This design was run with a modified .lib file in place of the original IHP SG13G2 PDK's. Gate delays, capacitances and power were changed (see the excerpt below), so these are not the results of the original IHP SG13G2. The PDK's .lef, .gds and wire RC files are unchanged.

**config.mk**
```make
export PLATFORM = ihp-sg13g2
export DESIGN_NAME = clk_div_ctrl
export DESIGN_NICKNAME = d
export VERILOG_FILES = /design/src/rtl/clk_div_ctrl.sv
export SDC_FILE = /design/constraint.sdc
export NUM_CORES = 1
export LEC_CHECK = 0
export BUFFER_PORTS_ARGS = -buffer_cell sg13g2_buf_2
export CAP_MARGIN = 20
export CORE_ASPECT_RATIO = 1.1
export CORE_UTILIZATION = 54
export DETAILED_ROUTE_END_ITERATION = 12
export LIB_FILES = /design/modified/sg13g2_stdcell_typ_1p20V_25C.lib
export PLACE_DENSITY = 0.77
export SYNTH_ARGS = -nofsm -noshare
export SYNTH_HDL_FRONTEND = slang
export SYNTH_SLANG_ARGS = --single-unit
```
**constraint.sdc**
```tcl
create_clock -name clk -period 1.3 [get_ports clk]
set_input_delay 0.13 -clock clk [delete_from_list [all_inputs] [get_ports clk]]
set_output_delay 0.13 -clock clk [all_outputs]
set_load 0.01 [all_outputs]
```
**src/rtl/clk_div_ctrl.sv**
```systemverilog
// Programmable divide-by-N clock controller with start/stop sequencing and a
// valid/ready ratio port; ratio changes land only on period boundaries.
module clk_div_ctrl #(
  parameter int unsigned CNT_W   = 8,
  parameter int unsigned DEF_DIV = 4
) (
  input  logic             clk,
  input  logic             rst,
  input  logic             en,
  input  logic             cfg_valid,
  input  logic [CNT_W-1:0] cfg_div,
  output logic             cfg_ready,
  output logic             cfg_err,
  output logic             r_clk,
  output logic             tick,
  output logic             busy
);

  typedef enum logic [1:0] {
    IDLE = 2'd0,
    RUN  = 2'd1,
    STOP = 2'd2
  } state_e;

  state_e           state_q, state_d;
  logic [CNT_W-1:0] cnt_q, cnt_d;
  logic [CNT_W-1:0] div_q, div_d;
  logic [CNT_W-1:0] pend_div_q, pend_div_d;
  logic             pend_q, pend_d;
  logic             r_clk_q, r_clk_d;
  logic             tick_q, tick_d;
  logic             cfg_err_q, cfg_err_d;

  logic accept;
  logic legal;
  logic wrap;
  logic running_d;

  // State and output registers
  always_ff @(posedge clk) begin
    if (rst) begin
      state_q    <= IDLE;
      cnt_q      <= '0;
      div_q      <= CNT_W'(DEF_DIV);
      pend_div_q <= '0;
      pend_q     <= 1'b0;
      r_clk_q    <= 1'b0;
      tick_q     <= 1'b0;
      cfg_err_q  <= 1'b0;
    end else begin
      state_q    <= state_d;
      cnt_q      <= cnt_d;
      div_q      <= div_d;
      pend_div_q <= pend_div_d;
      pend_q     <= pend_d;
      r_clk_q    <= r_clk_d;
      tick_q     <= tick_d;
      cfg_err_q  <= cfg_err_d;
    end
  end

  // Next-state, counter and config sequencing
  always_comb begin
    state_d    = state_q;
    cnt_d      = cnt_q;
    div_d      = div_q;
    pend_d     = pend_q;
    pend_div_d = pend_div_q;
    accept     = cfg_valid && !pend_q;
    legal      = (cfg_div >= CNT_W'(2));
    wrap       = (cnt_q == (div_q - CNT_W'(1)));
    cfg_err_d  = accept && !legal;

    unique case (state_q)
      IDLE: begin
        cnt_d = '0;
        // A ratio pended in the final STOP wrap cycle is applied here so the port never stalls
        if (pend_q) begin
          div_d  = pend_div_q;
          pend_d = 1'b0;
        end else if (accept && legal) begin
          div_d = cfg_div;
        end
        if (en) state_d = RUN;
      end
      RUN, STOP: begin
        if (wrap) begin
          cnt_d = '0;
          if (pend_q) begin
            div_d  = pend_div_q;
            pend_d = 1'b0;
          end
        end else begin
          cnt_d = cnt_q + CNT_W'(1);
        end
        if (accept && legal) begin
          pend_d     = 1'b1;
          pend_div_d = cfg_div;
        end
        if (en)                  state_d = RUN;
        else if (state_q == RUN) state_d = STOP;
        else if (wrap)           state_d = IDLE;
      end
      default: state_d = IDLE;
    endcase

    // Outputs are precomputed from next state so they register alongside it
    running_d = (state_d != IDLE);
    r_clk_d   = running_d && (cnt_d < (div_d >> 1));
    tick_d    = running_d && (cnt_d == '0);
  end

  assign r_clk     = r_clk_q;
  assign tick      = tick_q;
  assign cfg_err   = cfg_err_q;
  assign cfg_ready = !pend_q;
  assign busy      = (state_q != IDLE);

endmodule

```
**ihp-sg13g2_excerpts/config.mk**
```make
# From ihp-sg13g2/config.mk (excerpt)
# A value set with ?= is a default, which the design's own settings replace.
export DONT_USE_CELLS += \
sg13g2_lgcp_1 \
sg13g2_sighold \
sg13g2_slgcp_1 \
sg13g2_dfrbp_2
export IO_PLACER_V ?= Metal2
export IO_PLACER_H ?= Metal3
export MIN_ROUTING_LAYER    ?= Metal2
export MAX_ROUTING_LAYER    ?= Metal5
```
**ihp-sg13g2_excerpts/tech.lef**
```lef
# From ihp-sg13g2/lef/sg13g2_tech.lef (excerpt)
LAYER Metal1
  TYPE ROUTING ;
  DIRECTION HORIZONTAL ;
  PITCH 0.42 ;
  WIDTH 0.16 ;
END Metal1
LAYER Metal2
  TYPE ROUTING ;
  DIRECTION VERTICAL ;
  PITCH 0.48 ;
  WIDTH 0.20 ;
END Metal2
LAYER Metal3
  TYPE ROUTING ;
  DIRECTION HORIZONTAL ;
  PITCH 0.42 ;
  WIDTH 0.20 ;
END Metal3
LAYER Metal4
  TYPE ROUTING ;
  DIRECTION VERTICAL ;
  PITCH 0.48 ;
  WIDTH 0.20 ;
END Metal4
LAYER Metal5
  TYPE ROUTING ;
  DIRECTION HORIZONTAL ;
  PITCH 0.42 ;
  WIDTH 0.20 ;
END Metal5
# From ihp-sg13g2/lef/sg13g2_stdcell.lef (excerpt)
SITE CoreSite
  CLASS CORE ;
  SIZE 0.48 BY 3.78 ;
END CoreSite
```
**ihp-sg13g2_excerpts/setRC.tcl**
```tcl
# From ihp-sg13g2/setRC.tcl (excerpt)
# Resistance in kohm and capacitance in pF, per um of wire. Final timing uses extracted values instead.
set_layer_rc -layer Metal2 -resistance 2.53519E-03 -capacitance 1.69121E-04
set_layer_rc -layer Metal3 -resistance 1.54329E-03 -capacitance 1.82832E-04
set_layer_rc -layer Metal4 -resistance 6.31424E-04 -capacitance 1.66454E-04
set_layer_rc -layer Metal5 -resistance 6.84051E-04 -capacitance 8.57431E-05
set_wire_rc -signal -resistance 2.07259E-03 -capacitance 1.73072E-04
set_wire_rc -clock -resistance 2.48603E-03 -capacitance 1.44812E-04
```
**ihp-sg13g2_excerpts/modified/cells.lib**
```liberty
/* Modified .lib (not the original IHP SG13G2 values) */
/* Excerpt of the modified library that the flow read. Cells: for some kinds of gate, the type with
   the most total area after synthesis of the first run. Some cells of the worst setup path after
   synthesis of the first run are included. Some of that path's arcs have their delay table, with
   only the index points near the path's slews and loads. Of an arc's conditions, only those that
   set its delay on the path are kept. The other tables are samples, cut to their first index
   points. Other cells, attributes and tables are omitted. */
/* /design/modified/sg13g2_stdcell_typ_1p20V_25C.lib (modified) */
library (sg13g2_stdcell_typ_1p20V_25C) {
  delay_model : table_lookup;
  capacitive_load_unit (1,pf);
  leakage_power_unit : "1pW";
  time_unit : "1ns";
  voltage_unit : "1V";
  nom_voltage : 1.2;
  power_lut_template (POWER_7x7ds1) {
    variable_1 : input_transition_time;
    variable_2 : total_output_net_capacitance;
  }
  lu_table_template (TIMING_DELAY_7x7ds1) {
    variable_1 : input_net_transition;
    variable_2 : total_output_net_capacitance;
  }
  power_lut_template (passive_POWER_7x1ds1) {
    variable_1 : input_transition_time;
  }
  cell (sg13g2_a21oi_1) {
    area : 9.072;
    cell_leakage_power : 96.1607;
    pin (Y) {
      direction : "output";
      function : "!((A1*A2)+B1)";
    }
    pin (A1) {
      direction : "input";
      capacitance : 0.00331531;
    }
    pin (A2) {
      direction : "input";
      capacitance : 0.00335444;
    }
    pin (B1) {
      direction : "input";
      capacitance : 0.00316612;
    }
  }
  cell (sg13g2_a221oi_1) {
    area : 14.5152;
    pin (Y) {
      direction : "output";
      function : "!((A1*A2)+(B1*B2)+C1)";
      timing () {
        related_pin : "A2";
        timing_sense : negative_unate;
        timing_type : combinational;
        when : "(A1 * !B1 * !B2 * !C1)";
        cell_fall (TIMING_DELAY_7x7ds1) {
          index_1 ("0.0186, 0.0966");
          index_2 ("0.001, 0.0234");
          values ( \
            "0.0325695, 0.0916359", \
            "0.0521521, 0.11367" \
          );
        }
      }
    }
    pin (A1) {
      direction : "input";
      capacitance : 0.00326321;
    }
    pin (A2) {
      direction : "input";
      capacitance : 0.00330272;
    }
    pin (B1) {
      direction : "input";
      capacitance : 0.00321698;
    }
    pin (B2) {
      direction : "input";
      capacitance : 0.00332265;
    }
    pin (C1) {
      direction : "input";
      capacitance : 0.00314149;
    }
  }
  cell (sg13g2_and2_1) {
    area : 9.072;
    cell_leakage_power : 75.6855;
    pin (X) {
      direction : "output";
      function : "(A*B)";
      timing () {
        related_pin : "A";
        timing_sense : positive_unate;
        timing_type : combinational;
        cell_fall (TIMING_DELAY_7x7ds1) {
          index_1 ("0.0186, 0.0966");
          index_2 ("0.001, 0.0234");
          values ( \
            "0.0608909, 0.121282", \
            "0.0971325, 0.159029" \
          );
        }
      }
    }
    pin (A) {
      direction : "input";
      capacitance : 0.0020849;
    }
    pin (B) {
      direction : "input";
      capacitance : 0.00207962;
    }
  }
  cell (sg13g2_buf_1) {
    area : 7.2576;
    cell_leakage_power : 61.7775;
    pin (X) {
      direction : "output";
      function : "A";
    }
    pin (A) {
      direction : "input";
      capacitance : 0.00210495;
    }
  }
  cell (sg13g2_buf_4) {
    area : 14.5152;
    pin (X) {
      direction : "output";
      function : "A";
      timing () {
        related_pin : "A";
        timing_sense : positive_unate;
        timing_type : combinational;
        cell_fall (TIMING_DELAY_7x7ds1) {
          index_1 ("0.0186, 0.0966, 0.174");
          index_2 ("0.001, 0.0936");
          values ( \
            "0.0380912, 0.0772541", \
            "0.0609055, 0.100684", \
            "0.0759602, 0.117011" \
          );
        }
      }
    }
    pin (A) {
      direction : "input";
      capacitance : 0.003443;
    }
  }
  cell (sg13g2_dfrbpq_1) {
    area : 48.9888;
    cell_leakage_power : 423.728;
    pin (Q) {
      direction : "output";
      function : "IQ";
      timing () {
        related_pin : "CLK";
        timing_sense : non_unate;
        timing_type : rising_edge;
        cell_fall (TIMING_DELAY_7x7ds1) {
          index_1 ("0.0186, 0.0966");
          index_2 ("0.001, 0.0234");
          values ( \
            "0.0956567, 0.129653", \
            "0.118974, 0.153049" \
          );
        }
      }
    }
    pin (CLK) {
      direction : "input";
      capacitance : 0.00268659;
      internal_power () {
        rise_power (passive_POWER_7x1ds1) {
          index_1 ("0.0186, 0.0966");
          values ( \
            "0.0110468, 0.0106605" \
          );
        }
      }
    }
    pin (D) {
      direction : "input";
      capacitance : 0.00137703;
    }
    pin (RESET_B) {
      direction : "input";
      capacitance : 0.00493406;
    }
    ff (IQ,IQN) {
      clear : "RESET_B'";
      clocked_on : "CLK";
      next_state : "D";
    }
  }
  cell (sg13g2_inv_1) {
    area : 5.4432;
    cell_leakage_power : 43.4722;
    pin (Y) {
      direction : "output";
      function : "!(A)";
      timing () {
        related_pin : "A";
        timing_sense : negative_unate;
        timing_type : combinational;
        cell_rise (TIMING_DELAY_7x7ds1) {
          index_1 ("0.0186, 0.0966");
          index_2 ("0.001, 0.0234, 0.039");
          values ( \
            "0.0113106, 0.0466933, 0.0704754", \
            "0.0219084, 0.0700585, 0.0947881" \
          );
        }
      }
    }
    pin (A) {
      direction : "input";
      capacitance : 0.00286745;
    }
  }
  cell (sg13g2_mux2_1) {
    area : 18.144;
    cell_leakage_power : 128.096;
    pin (X) {
      direction : "output";
      function : "(!S*A0)+(S*A1)";
      timing () {
        related_pin : "A0";
        timing_sense : positive_unate;
        timing_type : combinational;
        cell_rise (TIMING_DELAY_7x7ds1) {
          index_1 ("0.0186, 0.0966");
          index_2 ("0.001, 0.0234");
          values ( \
            "0.074652, 0.141382", \
            "0.108209, 0.175254" \
          );
        }
      }
    }
    pin (A0) {
      direction : "input";
      capacitance : 0.00264152;
    }
    pin (A1) {
      direction : "input";
      capacitance : 0.00274038;
    }
    pin (S) {
      direction : "input";
      capacitance : 0.00479779;
    }
  }
  cell (sg13g2_nand3_1) {
    area : 9.072;
    cell_leakage_power : 54.0546;
    pin (Y) {
      direction : "output";
      function : "!(A*B*C)";
      timing () {
        related_pin : "A";
        timing_sense : negative_unate;
        timing_type : combinational;
        cell_fall (TIMING_DELAY_7x7ds1) {
          index_1 ("0.0186, 0.0966");
          index_2 ("0.001, 0.0234");
          values ( \
            "0.0404152, 0.165824", \
            "0.063867, 0.199715" \
          );
        }
      }
      internal_power () {
        related_pin : "C";
        rise_power (POWER_7x7ds1) {
          index_1 ("0.0186, 0.0966");
          index_2 ("0.001, 0.0234");
          values ( \
            "0.00307345, 0.00308902", \
            "0.002796, 0.00294959" \
          );
        }
      }
    }
    pin (A) {
      direction : "input";
      capacitance : 0.00276458;
    }
    pin (B) {
      direction : "input";
      capacitance : 0.00288911;
    }
    pin (C) {
      direction : "input";
      capacitance : 0.00286;
    }
  }
  cell (sg13g2_nor2_1) {
    area : 7.2576;
    pin (Y) {
      direction : "output";
      function : "!(A+B)";
      timing () {
        related_pin : "A";
        timing_sense : negative_unate;
        timing_type : combinational;
        cell_rise (TIMING_DELAY_7x7ds1) {
          index_1 ("0.0186, 0.0966, 0.174");
          index_2 ("0.001, 0.0234");
          values ( \
            "0.0293635, 0.121042", \
            "0.0459274, 0.142828", \
            "0.0549276, 0.161837" \
          );
        }
      }
    }
    pin (A) {
      direction : "input";
      capacitance : 0.00343597;
    }
    pin (B) {
      direction : "input";
      capacitance : 0.00329854;
    }
  }
  cell (sg13g2_nor2b_1) {
    area : 9.072;
    cell_leakage_power : 92.4832;
    pin (Y) {
      direction : "output";
      function : "!(A+!B_N)";
      internal_power () {
        related_pin : "B_N";
        rise_power (POWER_7x7ds1) {
          index_1 ("0.0186, 0.0966, 0.174");
          index_2 ("0.001, 0.0234");
          values ( \
            "0.00423486, 0.0043972", \
            "0.00413817, 0.00434596", \
            "0.0041058, 0.00429665" \
          );
        }
      }
    }
    pin (A) {
      direction : "input";
      capacitance : 0.00330353;
    }
    pin (B_N) {
      direction : "input";
      capacitance : 0.0025605;
    }
  }
  cell (sg13g2_o21ai_1) {
    area : 9.072;
    cell_leakage_power : 53.1888;
    pin (Y) {
      direction : "output";
      function : "!((A1+A2)*B1)";
      timing () {
        related_pin : "A1";
        timing_sense : negative_unate;
        timing_type : combinational;
        cell_rise (TIMING_DELAY_7x7ds1) {
          index_1 ("0.0186, 0.0966, 0.174");
          index_2 ("0.001, 0.0234");
          values ( \
            "0.0614942, 0.205737", \
            "0.0877204, 0.235549", \
            "0.104773, 0.261064" \
          );
        }
      }
    }
    pin (A1) {
      direction : "input";
      capacitance : 0.00357384;
    }
    pin (A2) {
      direction : "input";
      capacitance : 0.00354104;
    }
    pin (B1) {
      direction : "input";
      capacitance : 0.00340221;
    }
  }
  cell (sg13g2_or2_1) {
    area : 9.072;
    cell_leakage_power : 98.8097;
    pin (X) {
      direction : "output";
      function : "(A+B)";
    }
    pin (A) {
      direction : "input";
      capacitance : 0.00234531;
    }
    pin (B) {
      direction : "input";
      capacitance : 0.00218226;
    }
  }
  cell (sg13g2_or4_1) {
    area : 14.5152;
    pin (X) {
      direction : "output";
      function : "(A+B+C+D)";
      timing () {
        related_pin : "A";
        timing_sense : positive_unate;
        timing_type : combinational;
        cell_fall (TIMING_DELAY_7x7ds1) {
          index_1 ("0.0186, 0.0966, 0.174");
          index_2 ("0.001, 0.0234");
          values ( \
            "0.14906, 0.218634", \
            "0.170008, 0.239565", \
            "0.185119, 0.255177" \
          );
        }
      }
    }
    pin (A) {
      direction : "input";
      capacitance : 0.00245846;
    }
    pin (B) {
      direction : "input";
      capacitance : 0.00237229;
    }
    pin (C) {
      direction : "input";
      capacitance : 0.00234117;
    }
    pin (D) {
      direction : "input";
      capacitance : 0.00226318;
    }
  }
  cell (sg13g2_tiehi) {
    area : 7.2576;
    cell_leakage_power : 25.5491;
    pin (L_HI) {
      direction : "output";
      function : "1";
    }
  }
  cell (sg13g2_xnor2_1) {
    area : 14.5152;
    cell_leakage_power : 138.285;
    pin (Y) {
      direction : "output";
      function : "!(A^B)";
      timing () {
        related_pin : "A";
        timing_sense : non_unate;
        timing_type : combinational;
        cell_rise (TIMING_DELAY_7x7ds1) {
          index_1 ("0.0186, 0.0966, 0.174");
          index_2 ("0.001, 0.0234");
          values ( \
            "0.0391652, 0.134219", \
            "0.0589952, 0.15738", \
            "0.071314, 0.177384" \
          );
        }
      }
    }
    pin (A) {
      direction : "input";
      capacitance : 0.00477852;
    }
    pin (B) {
      direction : "input";
      capacitance : 0.00432506;
    }
  }
}
```
# results with the modified .lib
## Word level (Yosys, flattened, before mapping)

Index checks and enable logic that the tools add are counted.
W data, S select, Z words.

- Add/sub/neg operators: 2
- Magnitude comparators: 2
- Equal/unequal tests: 7
- Muxes and demuxes: 15
- Reductions and logical operators: 16

Operators by type and width:

| kind | count |
|---|---|
| $mux W8 | 5 |
| $pmux W8 S2 | 2 |
| $add A8 B1 Y8 const B | 1 |
| $eq A8 B8 Y1 | 1 |
| $ge A8 B2 Y1 const B | 1 |
| $logic_not A8 Y1 | 1 |
| $lt A8 B7 Y1 | 1 |
| $mux W2 | 4 |
| $sub A8 B1 Y8 const B | 1 |
| $ne A3 B3 Y1 const B | 2 |
| $reduce_bool A2 Y1 | 3 |
| $logic_and A1 B1 Y1 | 5 |
| $ne A2 B2 Y1 const B | 2 |
| $pmux W2 S2 | 1 |
| $reduce_and A2 Y1 | 2 |
| $reduce_and A4 Y1 | 1 |
| $eq A2 B1 Y1 const B | 1 |
| $eq A2 B2 Y1 const B | 1 |
| $logic_not A1 Y1 | 2 |
| $logic_not A2 Y1 | 1 |
| $mux W1 | 2 |
| $pmux W1 S2 | 1 |
| $reduce_or A2 Y1 | 1 |

- Register bits after elaboration: 30
- Input bits: 12
- Output and inout bits: 5
- Word-level logic and storage cells: 51

## Longest topological paths before layout

Gate-level depths: netlist of the first run.

- Depth in word-level cells: 8
- Depth in mapped cells: 15
- Mapped depth without buffers: 12

## Least setup slack after synthesis of the first run

No wires, ideal clock.

- Path type: register to register
- Start point: register div_q[0]
- End point: register r_clk_q, in the netlist r_clk
- Arrival time: 1176 ps
- Required time: 1223 ps
- Slack: 47 ps
- Stages on the path, launching flop included: 14
- Buffers on the path: 2
- Period minus slack after synthesis: 1253 ps
- Cell sequence: dfrbpq_1 > or4_1 > and4_1 > nor2_1 > a221oi_1 > buf_2 > and2_1 > buf_4 > a221oi_1 > or2_1 > nand3_1 > a221oi_1 > nand3b_1 > nand3_1

- Word-level cells in the longest chain between the ends: 8
- Elaborated cells between the ends (all ways): 13
- Those cells by class: add/sub (1); order compare (1); eq/ne (1); mux (8); reduce/logical (2)

Ends and longest elaborated chain:

| element | RTL line | source |
|---|---|---|
| start, declared | 27 | `logic [CNT_W-1:0] div_q, div_d;` |
| start signal, assigned | 44 | `div_q <= CNT_W'(DEF_DIV);` |
| start signal, assigned | 53 | `div_q <= div_d;` |
| $sub A8 B1 Y8 (*) | 71 | `wrap = (cnt_q == (div_q - CNT_W'(1)));` |
| $eq A8 B8 Y1 (*) | 71 |  |
| branches (longest 5 deep; another with $lt A8 B7 Y1) | -- |  |
| $logic_and A1 B1 Y1 (*) | 109 | `r_clk_d = running_d && (cnt_d < (div_d >> 1));` |
| end signal, assigned | 56 | `r_clk_q <= r_clk_d;` |
| end, declared | 30 | `logic r_clk_q, r_clk_d;` |

Every way passes the cells marked *. The select of a mux whose other input is x is not followed.
A chain may end at the register's enable or synchronous reset.

## Worst setup path after layout of the first run

Same ends and word-level chain as after synthesis.

## Use of the excerpt's cells after synthesis of the first run

Instances and area:

| cell type | count | total area (um^2) |
|---|---|---|
| dfrbpq_1 | 30 | 1469.7 |
| nor2b_1 | 21 | 190.5 |
| nand3_1 | 19 | 172.4 |
| mux2_1 | 9 | 163.3 |
| a21oi_1 | 15 | 136.1 |
| nor2_1 | 17 | 123.4 |
| xnor2_1 | 8 | 116.1 |
| and2_1 | 11 | 99.8 |
| a221oi_1 | 5 | 72.6 |
| o21ai_1 | 8 | 72.6 |
| buf_1 | 9 | 65.3 |
| inv_1 | 12 | 65.3 |
| or2_1 | 5 | 45.4 |
| buf_4 | 1 | 14.5 |
| or4_1 | 1 | 14.5 |
| tiehi | 1 | 7.3 |
| types not in the excerpt (14) | 78 | 792.5 |
| all cells | 250 | 3621.2 |

## Slew, load and delay along the worst setup path after synthesis of the first run

No wires, ideal clock.

- Path type: register to register
- Clock arrival at the launching flip-flop: 0.0000 ns

Arcs:

| cell type | timing arc | transitions | slew at the input (ns) | fanout | load (pF) | cell delay (ns) | arrival at the output (ns) |
|---|---|---|---|---|---|---|---|
| dfrbpq_1 | CLK->Q | rise->fall | 0.0000 | 5 | 0.0144 | 0.1104 | 0.1104 |
| or4_1 | A->X | fall->fall | 0.0328 | 4 | 0.0158 | 0.1987 | 0.3091 |
| and4_1 | C->X | fall->fall | 0.0662 | 1 | 0.0035 | 0.1114 | 0.4205 |
| nor2_1 | A->Y | fall->rise | 0.0282 | 1 | 0.0034 | 0.0411 | 0.4616 |
| a221oi_1 | A2->Y | rise->fall | 0.0333 | 1 | 0.0024 | 0.0400 | 0.5016 |
| buf_2 | A->X | fall->fall | 0.0376 | 10 | 0.0293 | 0.0659 | 0.5675 |
| and2_1 | A->X | fall->fall | 0.0348 | 1 | 0.0033 | 0.0746 | 0.6422 |
| buf_4 | A->X | fall->fall | 0.0251 | 6 | 0.0196 | 0.0478 | 0.6900 |
| a221oi_1 | A1->Y | fall->rise | 0.0184 | 4 | 0.0120 | 0.1209 | 0.8109 |
| or2_1 | B->X | rise->rise | 0.1286 | 2 | 0.0062 | 0.0885 | 0.8994 |
| nand3_1 | A->Y | rise->fall | 0.0313 | 1 | 0.0032 | 0.0570 | 0.9564 |
| a221oi_1 | A2->Y | fall->rise | 0.0496 | 2 | 0.0045 | 0.0955 | 1.0520 |
| nand3b_1 | A_N->Y | rise->rise | 0.0745 | 1 | 0.0028 | 0.0774 | 1.1293 |
| nand3_1 | A->Y | rise->fall | 0.0320 | 1 | 0.0014 | 0.0466 | 1.1760 |

- Arrival time: 1.1760 ns
- Required time: 1.2234 ns
- Slack: 0.0474 ns

# results with the modified .lib
==> results of run 1 <==
worst paths after layout:
check                                      endpoint  slack (ns)  cells after the start
worst max register to register     r_clk$_SDFF_PP0_       -0.07                     16
worst min-delay path            div_q[4]$_SDFF_PP0_        0.11                      2
worst min register to register  cnt_q[7]$_SDFF_PP0_        0.25                      2
worst max-delay path               r_clk$_SDFF_PP0_       -0.07                     16
power by group:
part / switching, W / internal [W]
Sequential: 0.0000168 / 0.00130
Combinational: 0.000161 / 0.000159
Clock: 0.000207 / 0.000272
Total: 0.000385 / 0.00173
critical path, cell delays in order, from the launching register on:
cell and delay, ns:
dfrbpq_1 0.10, or4_1 0.17, buf_4 0.05, buf_1 0.04
nor3_2 0.06, o21ai_1 0.05, buf_2 0.06, buf_1 0.05
and2_1 0.10, a21oi_1 0.04, nand3_1 0.12, buf_1 0.07
nor2_1 0.08, a221oi_1 0.04, a221oi_1 0.11, nand3b_1 0.09
nand3_1 0.05
kinds of logic (layout without fill, tap and decap cells):
| family | after synthesis | count (layout) | synth area share |
|---|---|---|---|
| XOR/XNOR | 13 | 13 | 0.0521 |
| flip-flops | 30 | 30 | 0.406 |
| AND/OR/NAND/NOR | 130 | 130 | 0.324 |
| buffers and inverters | 23 | 91 | 0.0426 |
| AO/OA/AOI/OAI | 44 | 44 | 0.129 |
| other | 1 | 30 | 0.00200 |
| multiplexers | 9 | 9 | 0.0451 |
metrics by stage:
stage	util	hold slack, ns	std cells	area, sq um	setup slack, ns
after floorplan	-	0.193	279	3830	0.0474
after global placement	0.648	0.234	324	4190	0.0180
after detailed placement	0.648	0.242	324	4190	-0.0363
after CTS	0.676	0.109	339	4370	0.000711
after global routing	0.688	0.102	347	4450	-0.164
final	0.688	0.112	347	4450	-0.0689
area by class of cell:
class	instances	area, sq um
flip-flops and latches	30	1470
multi-input cells	196	2010
inverters	12	65.3
repair buffers	68	544
clock inverters	2	10.9
clock buffers	9	131
fillers	340	2020
tie cells	30	218
routing by layer:
metal,global-route usage,vias up,share of wire
Metal3,0.120,77,0.40
Metal1,-,1058,-
Metal2,0.207,898,0.53
Metal4,0.00780,0,0.069
Metal5,0,-,0
what timing repair did:
item                                    4_1_cts  5_1_grt
setup buffers                                 4        8
hold buffers                                  0        0
gates resized for setup                       2        3
pin swaps                                     3       10
endpoints found under the setup margin        1        1
hold endpoints to repair                      0        0
layout by cell type (no fill, tap or decap), types with 8 or more instances in the layout:
| cell | instances |
|---|---|
| buf_2 | 20 |
| a21oi_1 | 13 |
| buf_1 | 46 |
| nand2_1 | 18 |
| dfrbpq_1 | 30 |
| and2_1 | 10 |
| nor2b_1 | 21 |
| buf_4 | 11 |
| inv_1 | 14 |
| nand3_1 | 19 |
| nor2_1 | 17 |
| mux2_1 | 9 |
| a22oi_1 | 10 |
| nor3_1 | 14 |
| o21ai_1 | 8 |
| xnor2_1 | 8 |
| tiehi | 30 |
flip-flops by register name (all words and copies together) (netlist names):
register,cells
state_q,2
r_clk,1
pend_q,1
pend_div_q,8
tick,1
div_q,8
cnt_q,8
cfg_err,1
==> reports/qor.log, run 1 <==
qor: critical_path.critical_path.reg2reg.startpoint div_q[0]$_SDFFE_PP0P_
qor: clocking.clock_tree.root_cell buf_4
qor: status.status finished, violations left
qor: critical_path.cp_data_required_time 1.35 ns
qor: drt.total_routed_wire_length_on_the_metal2_layer 3890 microns
qor: clocking.cts-buffers-inserted 9
qor: synthesis.synth_commonest_cells 30 x dfrbpq_1, 21 x nor2b_1, 19 x nand2_1, 19 x nand3_1, 17 x nor2_1
qor: clocking.ctsLongestPathBuffers 2
qor: sta.max_slew_margin 0.929
qor: drt.metal4_wirelength 504 microns
qor: layout.diodes 0
qor: critical_path.startpoint_type flip-flop
qor: critical_path.crit_path_max_fanout 3
qor: synthesis.synth.top_cells.by_area dfrbpq_1 41%, nor2b_1 5.3%, nand3_1 4.8%, mux2_1 4.5%, nand2_1 3.8%
qor: global_route.wire_length_of_the_first_global_routing_pass 12100 microns
qor: pwr.vdd_drop_max 8.50 mV
qor: sta.fin_worst_skew 0.00190 ns
qor: critical_path.cp-startpoint div_q[0]$_SDFFE_PP0P_
qor: synthesis.syn-mean-instance-area 14.5 sq um
qor: clocking.htreeDepth 3
qor: worst_hold_path.hold_path_class in2reg
qor: drt.firstDrtPassIters 4
qor: run.maxCapViolations 0
qor: layout.fin_nets 359
qor: global_route.antenna_found_initial 0
qor: drt.detailedRoute.firstIterationViolations 101
qor: drt.detailroute.via_count 2033
qor: synthesis.yosys.area.top_type_share 0.406
qor: clocking.cts_num_sinks 30
qor: clocking.path_clk_slew 0.02 ns
qor: synthesis.most_common_cell_in_the_synthesized_netlist dfrbpq_1
qor: die.design.portCount 17
qor: drt.viasPerCell 5.86
qor: drt.detail_route.wirelength 7330 microns
qor: pwr.powerDensity 475 nW/um^2
qor: synthesis.seq_total_area_yosys 0.406
qor: drt.antenna_nets_post_route 0
qor: synthesis.area_of_the_mapped_netlist 3620 sq um
qor: sta.tns -0.0689 ns
qor: sta.fanout_violations 0
qor: sta.report.final.setup_viol 1
qor: critical_path.worstSetupPathType reg2reg
qor: critical_path.critical_path.endpoint_type flip-flop
qor: placed_design.global_placer_s_final_weighted_congestion 0.512
qor: synthesis.netlist-cell-type-count 30
qor: synthesis.count_of_mapped_cells_out_of_synthesis 250
qor: pwr.fin_total_pwr 0.00211 W
qor: die.taps 0
qor: drt.remaining_drc_errors 0
qor: critical_path.crit_path_dat 1.42 ns
qor: synthesis.synth-seq-cells 30
qor: die.floorplan.initialDensity 0.560
qor: sta.timing.final.ws_setup -0.0689 ns
qor: sta.clock.fmax 731 MHz
qor: sta.final-hold-violation-count 0
qor: sta.rsz0062_at_grt yes
qor: die.design.die.area 13700 sq um
qor: clocking.clk_latency 0.12 ns
qor: sta.tightestPinTransition 0.177 ns
qor: placed_design.placement.io_buffers 16
qor: placed_design.dpl.hpwl 5780 microns
qor: global_route.via_count_of_the_first_global_routing_pass 2077
qor: drt.metal3RoutedLength 2930 microns
qor: sta.period_utilisation_layout 1.05
qor: die.placement_rows 22
qor: global_route.grt-ovfl-total 0
qor: drt.detail_routed_net_length_per_standard_cell 21.1 microns
qor: die.floorplan.core_area 6470 sq um
qor: synthesis.yosys_warnings 1
qor: die.die_h 121 microns
qor: global_route.gr_usage_total 0.0808
qor: synthesis.synth_largest_area_cell dfrbpq_1
qor: sta.timing.final.crit_period 1.37 ns
qor: layout.final_layout_size_suffix_gt1_frac 0.110
qor: layout.layout_area_overhead 22.8%
qor: worst_hold_path.timing.hold.worst.start rst
qor: global_route.grt_start_max_net_pins 9
qor: status.violations setup timing
qor: pwr.static-leakage-power 76.4 nW
qor: sta.pins_over_their_slew_limit 0
qor: die.fp.dieW 113 microns
qor: synthesis.synth-main-ff-cell dfrbpq_1
qor: clocking.cts_tree built
Power figures use the tool's default switching activity.
==> inputs of run 2 (changes only) <==
--- a/config.mk
+++ b/config.mk
@@ -5,13 +5,16 @@
 export SDC_FILE = /design/constraint.sdc
 export NUM_CORES = 1
 export LEC_CHECK = 0
+export ABC_AREA = 1
 export BUFFER_PORTS_ARGS = -buffer_cell sg13g2_buf_2
 export CAP_MARGIN = 20
+export CELL_PAD_IN_SITES_DETAIL_PLACEMENT = 1
+export CELL_PAD_IN_SITES_GLOBAL_PLACEMENT = 1
 export CORE_ASPECT_RATIO = 1.1
-export CORE_UTILIZATION = 54
+export CORE_UTILIZATION = 41
 export DETAILED_ROUTE_END_ITERATION = 12
 export LIB_FILES = /design/modified/sg13g2_stdcell_typ_1p20V_25C.lib
-export PLACE_DENSITY = 0.77
+export PLACE_DENSITY_LB_ADDON = 0.1
 export SYNTH_ARGS = -nofsm -noshare
 export SYNTH_HDL_FRONTEND = slang
 export SYNTH_SLANG_ARGS = --single-unit
# results with the modified .lib
==> run 2 against run 1 <==
The flow now finishes without violations. Setup slack gained 0.18 ns. Largest cell class unchanged. Clock-buffer cell count is the same. Combinational power grew 24%. Via count shrank 2.6%. Fmax grew 15%.
==> reports/qor.log, run 2 <==
qor: status.status complete, no violations
qor: run.maxCapViolations 0
qor: worst_hold_path.hold_path_class in2reg
qor: sta.clock.fmax 841 MHz
qor: drt.total_routed_wire_length_on_the_metal2_layer 4680 microns
qor: drt.firstDrtPassIters 4
qor: global_route.groute.layer.metal4.usage 0
qor: placed_design.placement.io_buffers 16
qor: global_route.grt-ovfl-total 0
qor: drt.detail_routed_net_length_per_standard_cell 21.3 microns
qor: critical_path.worstSetupPathType reg2reg
qor: clocking.cts_num_sinks 30
qor: clocking.htreeDepth 3
qor: layout.layout_commonest_cell nor2_1
qor: synthesis.netlist-cell-type-count 23
qor: sta.report.final.setup_viol 0
qor: global_route.grt-busiest-layer Metal2
qor: placed_design.global_placer_s_final_weighted_congestion 0.452
qor: synthesis.synth_largest_area_cell dfrbpq_1
qor: drt.detailedRoute.firstIterationViolations 86
qor: clocking.clk_latency 0.13 ns
qor: layout.commonest_cells_after_routing_fill_and_taps_aside 71 x nor2_1, 70 x inv_1, 30 x a21oi_1, 30 x tiehi, 27 x dfrbpq_1
qor: critical_path.startpoint_type flip-flop
qor: drt.viasPerCell 5.21
qor: drt.detailroute.via_count 1981
qor: critical_path.crit_path_frequent_cell a21oi_1
qor: critical_path.critical-path-max-stage-delay 0.13 ns
qor: sta.period_utilisation_layout 0.915
qor: die.placement_rows 25
qor: layout.fill_cell_total_of_the_finished_layout 664
qor: die.floorplan.core_area 8530 sq um
qor: layout.layout.core_utilization 0.518
qor: layout.layout_area_overhead 19.3%
qor: synthesis.synth_commonest_cells 75 x nor2_1, 68 x inv_1, 34 x a21oi_1, 30 x dfrbpq_1
qor: layout.diodes 0
qor: critical_path.critPathSlowestCell dfrbpq_2
qor: die.fp.dieW 126 microns
qor: placed_design.dpl.hpwl 6250 microns
qor: sta.holdWs 0.0897 ns
qor: pwr.vdd_drop_max 5.07 mV
qor: die.die_h 135 microns
qor: synthesis.count_of_mapped_cells_out_of_synthesis 305
qor: die.floorplan.initialDensity 0.434
qor: synthesis.synth-main-ff-cell dfrbpq_1
qor: sta.fin_worst_skew 0.00367 ns
qor: layout.layout_top_registers cnt_q x8, div_q x8, pend_div_q x8
qor: global_route.grt_start_max_net_pins 9
qor: sta.timing.final.ws_setup 0.110 ns
qor: sta.timing.final.crit_period 1.19 ns
qor: layout.final_layout_size_suffix_gt1_frac 0.163
qor: layout.register_cell_area_after_layout 1480 sq um
qor: sta.fanout_violations 0
qor: clocking.ctsLongestPathBuffers 2
qor: critical_path.crit_path_cell_trace nor3_2 > nand2_2 > nor3_2 > a21oi_1 > nor2_1 > inv_1 > nand2_1 > nor2_2 > buf_2 > nor2_2 > nor2_2 > inv_2 > nand3b_1 > a21oi_1 > inv_1 > a21oi_1 > inv_1 > a21oi_1 > inv_1 > a21oi_1 > nor2b_1
qor: synthesis.most_common_cell_in_the_synthesized_netlist nor2_1
qor: synthesis.synth.top_cells.by_area dfrbpq_1 40%, nor2_1 15%, inv_1 10%, a21oi_1 8.3%, nor3_1 4.7%
qor: global_route.via_count_of_the_first_global_routing_pass 2080
qor: clocking.cts_tree built
qor: die.design.die.area 16900 sq um
qor: layout.final_design_area_no_fill 4420 sq um
qor: drt.detail_route.wirelength 8080 microns
qor: drt.metal3RoutedLength 3320 microns
qor: synthesis.seq_total_area_yosys 0.397
qor: clocking.clock_tree.root_cell buf_4
qor: sta.pins_over_their_slew_limit 0
qor: pwr.static-leakage-power 115 nW
qor: placed_design.dpl_cell_area 4100 sq um
qor: synthesis.yosys_warnings 1
qor: pwr.fin_total_pwr 0.00226 W
qor: clocking.path_clk_slew 0.02 ns
qor: sta.tightestPinTransition 0.280 ns
qor: layout.area_used_by_multi_input_combinational_logic 1860 sq um
qor: die.taps 0
qor: global_route.grtUsagemetal2 0.188
qor: critical_path.crit_path_dat 1.25 ns
qor: critical_path.crit_path_max_fanout 5
qor: synthesis.area_of_the_mapped_netlist 3700 sq um
qor: global_route.gr_usage_total 0.0712
qor: clocking.cts-buffers-inserted 9
qor: global_route.gr_layer_usage_metal3 0.107
qor: die.design.portCount 17
qor: critical_path.critical_path.endpoint_type flip-flop
qor: sta.final-hold-violation-count 0
qor: global_route.wire_length_of_the_first_global_routing_pass 12900 microns
qor: drt.remaining_drc_errors 0
qor: critical_path.cp_data_required_time 1.36 ns
qor: global_route.antenna_found_initial 0
qor: drt.antenna_nets_post_route 0
qor: placed_design.dp_slack -0.000939 ns
qor: drt.metal4_wirelength 83 microns
qor: layout.fin_nets 392
qor: pwr.powerDensity 512 nW/um^2
qor: synthesis.syn-mean-instance-area 12.1 sq um
qor: synthesis.synth-seq-cells 30
qor: synthesis.yosys.area.top_type_share 0.397
qor: sta.max_slew_margin 0.888
[run 2: kinds of logic after synthesis]
group / share of synthesized area
simple gates: 0.308
buf+inv: 0.117
compound gates: 0.141
flops: 0.397
xor+xnor: 0.0353
other cells: 0.00196
[run 2: through the flow]
step                        TNS, ns  cells
after CTS                         0    370
final                             0    380
after detailed placement  -0.000939    356
after floorplan                   0    334
after global routing       -0.00824    380
after global placement            0    356
[run 2: worst max-delay path, delay by kind of cell, from the launching register on]
| family | cells | cell delay (ns) |
|---|---|---|
| simple gates | 10 | 0.58 |
| compound gates | 5 | 0.24 |
| buf+inv | 6 | 0.17 |
| flops | 1 | 0.13 |
[run 2: power breakdown]
part,switching (W),internal (W)
Clock,0.000234,0.000272
Sequential,0.0000331,0.00132
Combinational,0.000244,0.000154
Total,0.000511,0.00175
[run 2: layout make-up]
class,count,area share
clock buffer,9,0.0296
clock inverter,2,0.00247
inverter,70,0.0871
multi-input combinational,198,0.422
sequential,30,0.334
tie,30,0.0493
timing repair buffer,41,0.0760
[run 2: timing repair]
item / 4_1_cts / 5_1_grt
resized for setup: 0 / 21
setup buffers: 3 / 10
pin swaps: 1 / 6
hold buffers: 0 / 0
endpoints found under the setup margin: 1 / 2
[run 2: final timing paths]
check,start,end,slack [ns],depth (start not counted)
worst max-delay path,div_q[2]$_SDFF_PP1_,r_clk$_SDFF_PP0_,0.11,21
worst min-delay path,en,state_q[1]$_SDFF_PP0_,0.09,2
worst max register to register,div_q[2]$_SDFF_PP1_,r_clk$_SDFF_PP0_,0.11,21
worst min register to register,pend_div_q[7]$_SDFFE_PP0P_,pend_div_q[7]$_SDFFE_PP0P_,0.18,2
[run 2: routing by layer]
metal	up-vias	part of all wire
Metal1	1106	-
Metal3	16	0.41
Metal2	859	0.58
Metal4	0	0.010
Metal5	-	0
==> inputs of run 3 (changes only) <==
--- a/config.mk
+++ b/config.mk
@@ -5,13 +5,12 @@
 export SDC_FILE = /design/constraint.sdc
 export NUM_CORES = 1
 export LEC_CHECK = 0
-export ABC_AREA = 1
 export BUFFER_PORTS_ARGS = -buffer_cell sg13g2_buf_2
 export CAP_MARGIN = 20
 export CELL_PAD_IN_SITES_DETAIL_PLACEMENT = 1
 export CELL_PAD_IN_SITES_GLOBAL_PLACEMENT = 1
 export CORE_ASPECT_RATIO = 1.1
-export CORE_UTILIZATION = 41
+export CORE_UTILIZATION = 51
 export DETAILED_ROUTE_END_ITERATION = 12
 export LIB_FILES = /design/modified/sg13g2_stdcell_typ_1p20V_25C.lib
 export PLACE_DENSITY_LB_ADDON = 0.1
==> constraint.sdc (replaced) <==
create_clock -name clk -period 1.4 [get_ports clk]
set_input_delay 0.14 -clock clk [delete_from_list [all_inputs] [get_ports clk]]
set_output_delay 0.14 -clock clk [all_outputs]
set_load 0.01 [all_outputs]
# results with the modified .lib
==> run 3 against run 2 <==
Largest power group unchanged. Non-clock buffer count increased by 21. Die area decreased by 16%. Setup slack got worse by 0.075 ns. First-iteration DRC count increased by 17%. Hold slack improved by 0.036 ns. Highest routed layer is now Metal5. Combinational power decreased by 26%. Clock skew increased by 0.0026 ns.
==> reports/qor.log, run 3 (synthesized netlist as in run 1, its figures left out) <==
qor: status.status complete, no violations
qor: layout.layout_top_registers cnt_q x8, div_q x8, pend_div_q x8
qor: clocking.clock_tree.root_cell buf_4
qor: sta.max_slew_margin 0.933
qor: layout.layout_commonest_cell buf_1
qor: placed_design.placement.io_buffers 16
qor: die.floorplan.initialDensity 0.523
qor: global_route.via_count_of_the_first_global_routing_pass 2091
qor: drt.antenna_nets_post_route 0
qor: critical_path.critical_path.endpoint_type flip-flop
qor: sta.clock.fmax 733 MHz
qor: sta.final-hold-violation-count 0
qor: drt.detail_route.wirelength 8080 microns
qor: global_route.gr_layer_usage_metal3 0.120
qor: clocking.path_clk_slew 0.02 ns
qor: drt.metal3RoutedLength 3290 microns
qor: global_route.grtUsagemetal2 0.213
qor: die.design.portCount 17
qor: sta.rsz0062_at_grt yes
qor: critical_path.worst_r2r_path_depth 14
qor: sta.report.final.setup_viol 0
qor: placed_design.dpl.hpwl 6200 microns
qor: pwr.vdd_drop_max 4.72 mV
qor: drt.total_routed_wire_length_on_the_metal2_layer 4430 microns
qor: run.maxCapViolations 0
qor: die.placement_rows 23
qor: clocking.clk_latency 0.13 ns
qor: drt.remaining_drc_errors 0
qor: layout.fin_nets 353
qor: drt.detailedRoute.firstIterationViolations 101
qor: global_route.grt-ovfl-total 0
qor: pwr.powerDensity 450 nW/um^2
qor: placed_design.global_placer_s_final_weighted_congestion 0.478
qor: drt.detailroute.via_count 2007
qor: clocking.cts_num_sinks 30
qor: critical_path.crit_path_dat 1.41 ns
qor: layout.commonest_cells_after_routing_fill_and_taps_aside 41 x buf_1, 30 x dfrbpq_1, 30 x tiehi, 21 x nor2b_1, 20 x buf_2
qor: pwr.static-leakage-power 72.8 nW
qor: worst_hold_path.min_delay_path_depth 2
qor: critical_path.timing.rr.end r_clk$_SDFF_PP0_
qor: clocking.ctsLongestPathBuffers 2
qor: clocking.cts_tree built
qor: drt.viasPerCell 5.89
qor: die.floorplan.core_area 6930 sq um
qor: drt.detail_routed_net_length_per_standard_cell 23.7 microns
qor: layout.diodes 0
qor: critical_path.crit_path_max_fanout 4
qor: global_route.grt-busiest-layer Metal2
qor: global_route.wire_length_of_the_first_global_routing_pass 12800 microns
qor: global_route.groute.layer.metal4.usage 0
qor: global_route.grt_start_max_net_pins 9
qor: die.die_h 123 microns
qor: worst_hold_path.timing.hold.worst.start rst
qor: die.taps 0
qor: global_route.gr_usage_total 0.0801
qor: critical_path.ff2ff_setup_slack 0.04 ns
qor: layout.layout_area_overhead 21.3%
qor: layout.final_layout_size_suffix_gt1_frac 0.106
qor: clocking.htreeDepth 3
qor: drt.metal4_wirelength 338 microns
qor: critical_path.critical_path.reg2reg.startpoint cnt_q[7]$_SDFF_PP0_
qor: sta.tightestPinTransition 0.169 ns
qor: die.fp.dieW 115 microns
qor: sta.holdWs 0.126 ns
qor: sta.fanout_violations 0
qor: layout.layout.core_utilization 0.634
qor: clocking.hold_buffers 0
qor: worst_hold_path.hold_path_class in2reg
qor: drt.firstDrtPassIters 4
qor: clocking.cts-buffers-inserted 9
qor: die.design.die.area 14200 sq um
qor: global_route.antenna_found_initial 0
qor: sta.fin_worst_skew 0.00626 ns
qor: sta.period_utilisation_layout 0.975
qor: critical_path.cp_data_required_time 1.45 ns
qor: worst_hold_path.holdPathEnd div_q[4]$_SDFF_PP0_
qor: critical_path.startpoint_type flip-flop
qor: sta.pins_over_their_slew_limit 0
qor: critical_path.worstSetupPathType reg2reg
qor: sta.timing.final.crit_period 1.36 ns
[run 3: changes by cell type in the layout (fill, tap and decap cells not counted), moves of 7 or more]
cell | before | now
buf_1 | 20 | 41
nor2b_1 | 6 | 21
nor2_1 | 71 | 17
o21ai_1 | 1 | 8
nand2b_1 | 0 | 7
and2_1 | 0 | 10
mux2_1 | 0 | 9
nand3_1 | 0 | 19
a21oi_1 | 30 | 13
inv_1 | 70 | 14
nor2_2 | 9 | 1
[run 3: report_power, final]
group	switching, W	internal (W)
sequential	0.0000190	0.00121
combinational	0.000150	0.000143
clock	0.000208	0.000253
[run 3: worst max-delay path by stage]
stage	start	endpoint	slack [ns]	depth (start not counted)
finish	cnt_q[7]$_SDFF_PP0_	r_clk$_SDFF_PP0_	0.04	14
CTS	div_q[0]$_SDFFE_PP0P_	r_clk$_SDFF_PP0_	0.005	11
floorplan	div_q[0]$_SDFFE_PP0P_	r_clk$_SDFF_PP0_	0.15	13
global route	cnt_q[7]$_SDFF_PP0_	r_clk$_SDFF_PP0_	-0.11	14
detailed placement	div_q[0]$_SDFFE_PP0P_	r_clk$_SDFF_PP0_	0.002	12
global placement	div_q[0]$_SDFFE_PP0P_	r_clk$_SDFF_PP0_	0.06	11
[run 3: repair_timing]
item | CTS | global route
gates resized for setup | 0 | 7
pin swaps | 1 | 11
endpoints found under the setup margin | 1 | 1
setup buffers | 2 | 13
[run 3: critical path: stages (launching register included)]
cell      delay (ns)
dfrbpq_1        0.11
xnor2_1         0.10
and3_1          0.12
o21ai_1         0.16
nand2_2         0.08
and2_2          0.12
buf_4           0.05
a221oi_1        0.08
buf_2           0.06
buf_2           0.04
a21o_1          0.04
nand3_1         0.07
a221oi_1        0.12
or2_1           0.08
nand3_1         0.06
[run 3: per-stage QoR]
stage | power, W | setup slack (ns) | TNS, ns | instance area (sq um) | instances
after floorplan | 0.00141 | 0.147 | 0 | 3830 | 279
after global placement | 0.00150 | 0.0603 | 0 | 4110 | 315
after detailed placement | 0.00150 | 0.00200 | 0 | 4110 | 315
after CTS | 0.00197 | 0.00476 | 0 | 4270 | 328
after global routing | 0.00207 | -0.107 | -0.107 | 4390 | 341
final | 0.00198 | 0.0354 | 0 | 4390 | 341
[run 3: layer usage]
metal | part of all wire | vias up
Metal1 | - | 1046
Metal2 | 0.55 | 911
Metal3 | 0.41 | 48
Metal4 | 0.042 | 2
Metal5 | 0.0021 | -
[run 3: cell type report]
cell class,instances,area (sq um)
Clock buffer,9,131
Clock inverter,2,10.9
Fill cell,506,2530
Inverter,12,65.3
Multi-Input combinational cell,196,2010
Sequential cell,30,1470
Tie cell,30,218
Timing Repair Buffer,62,494
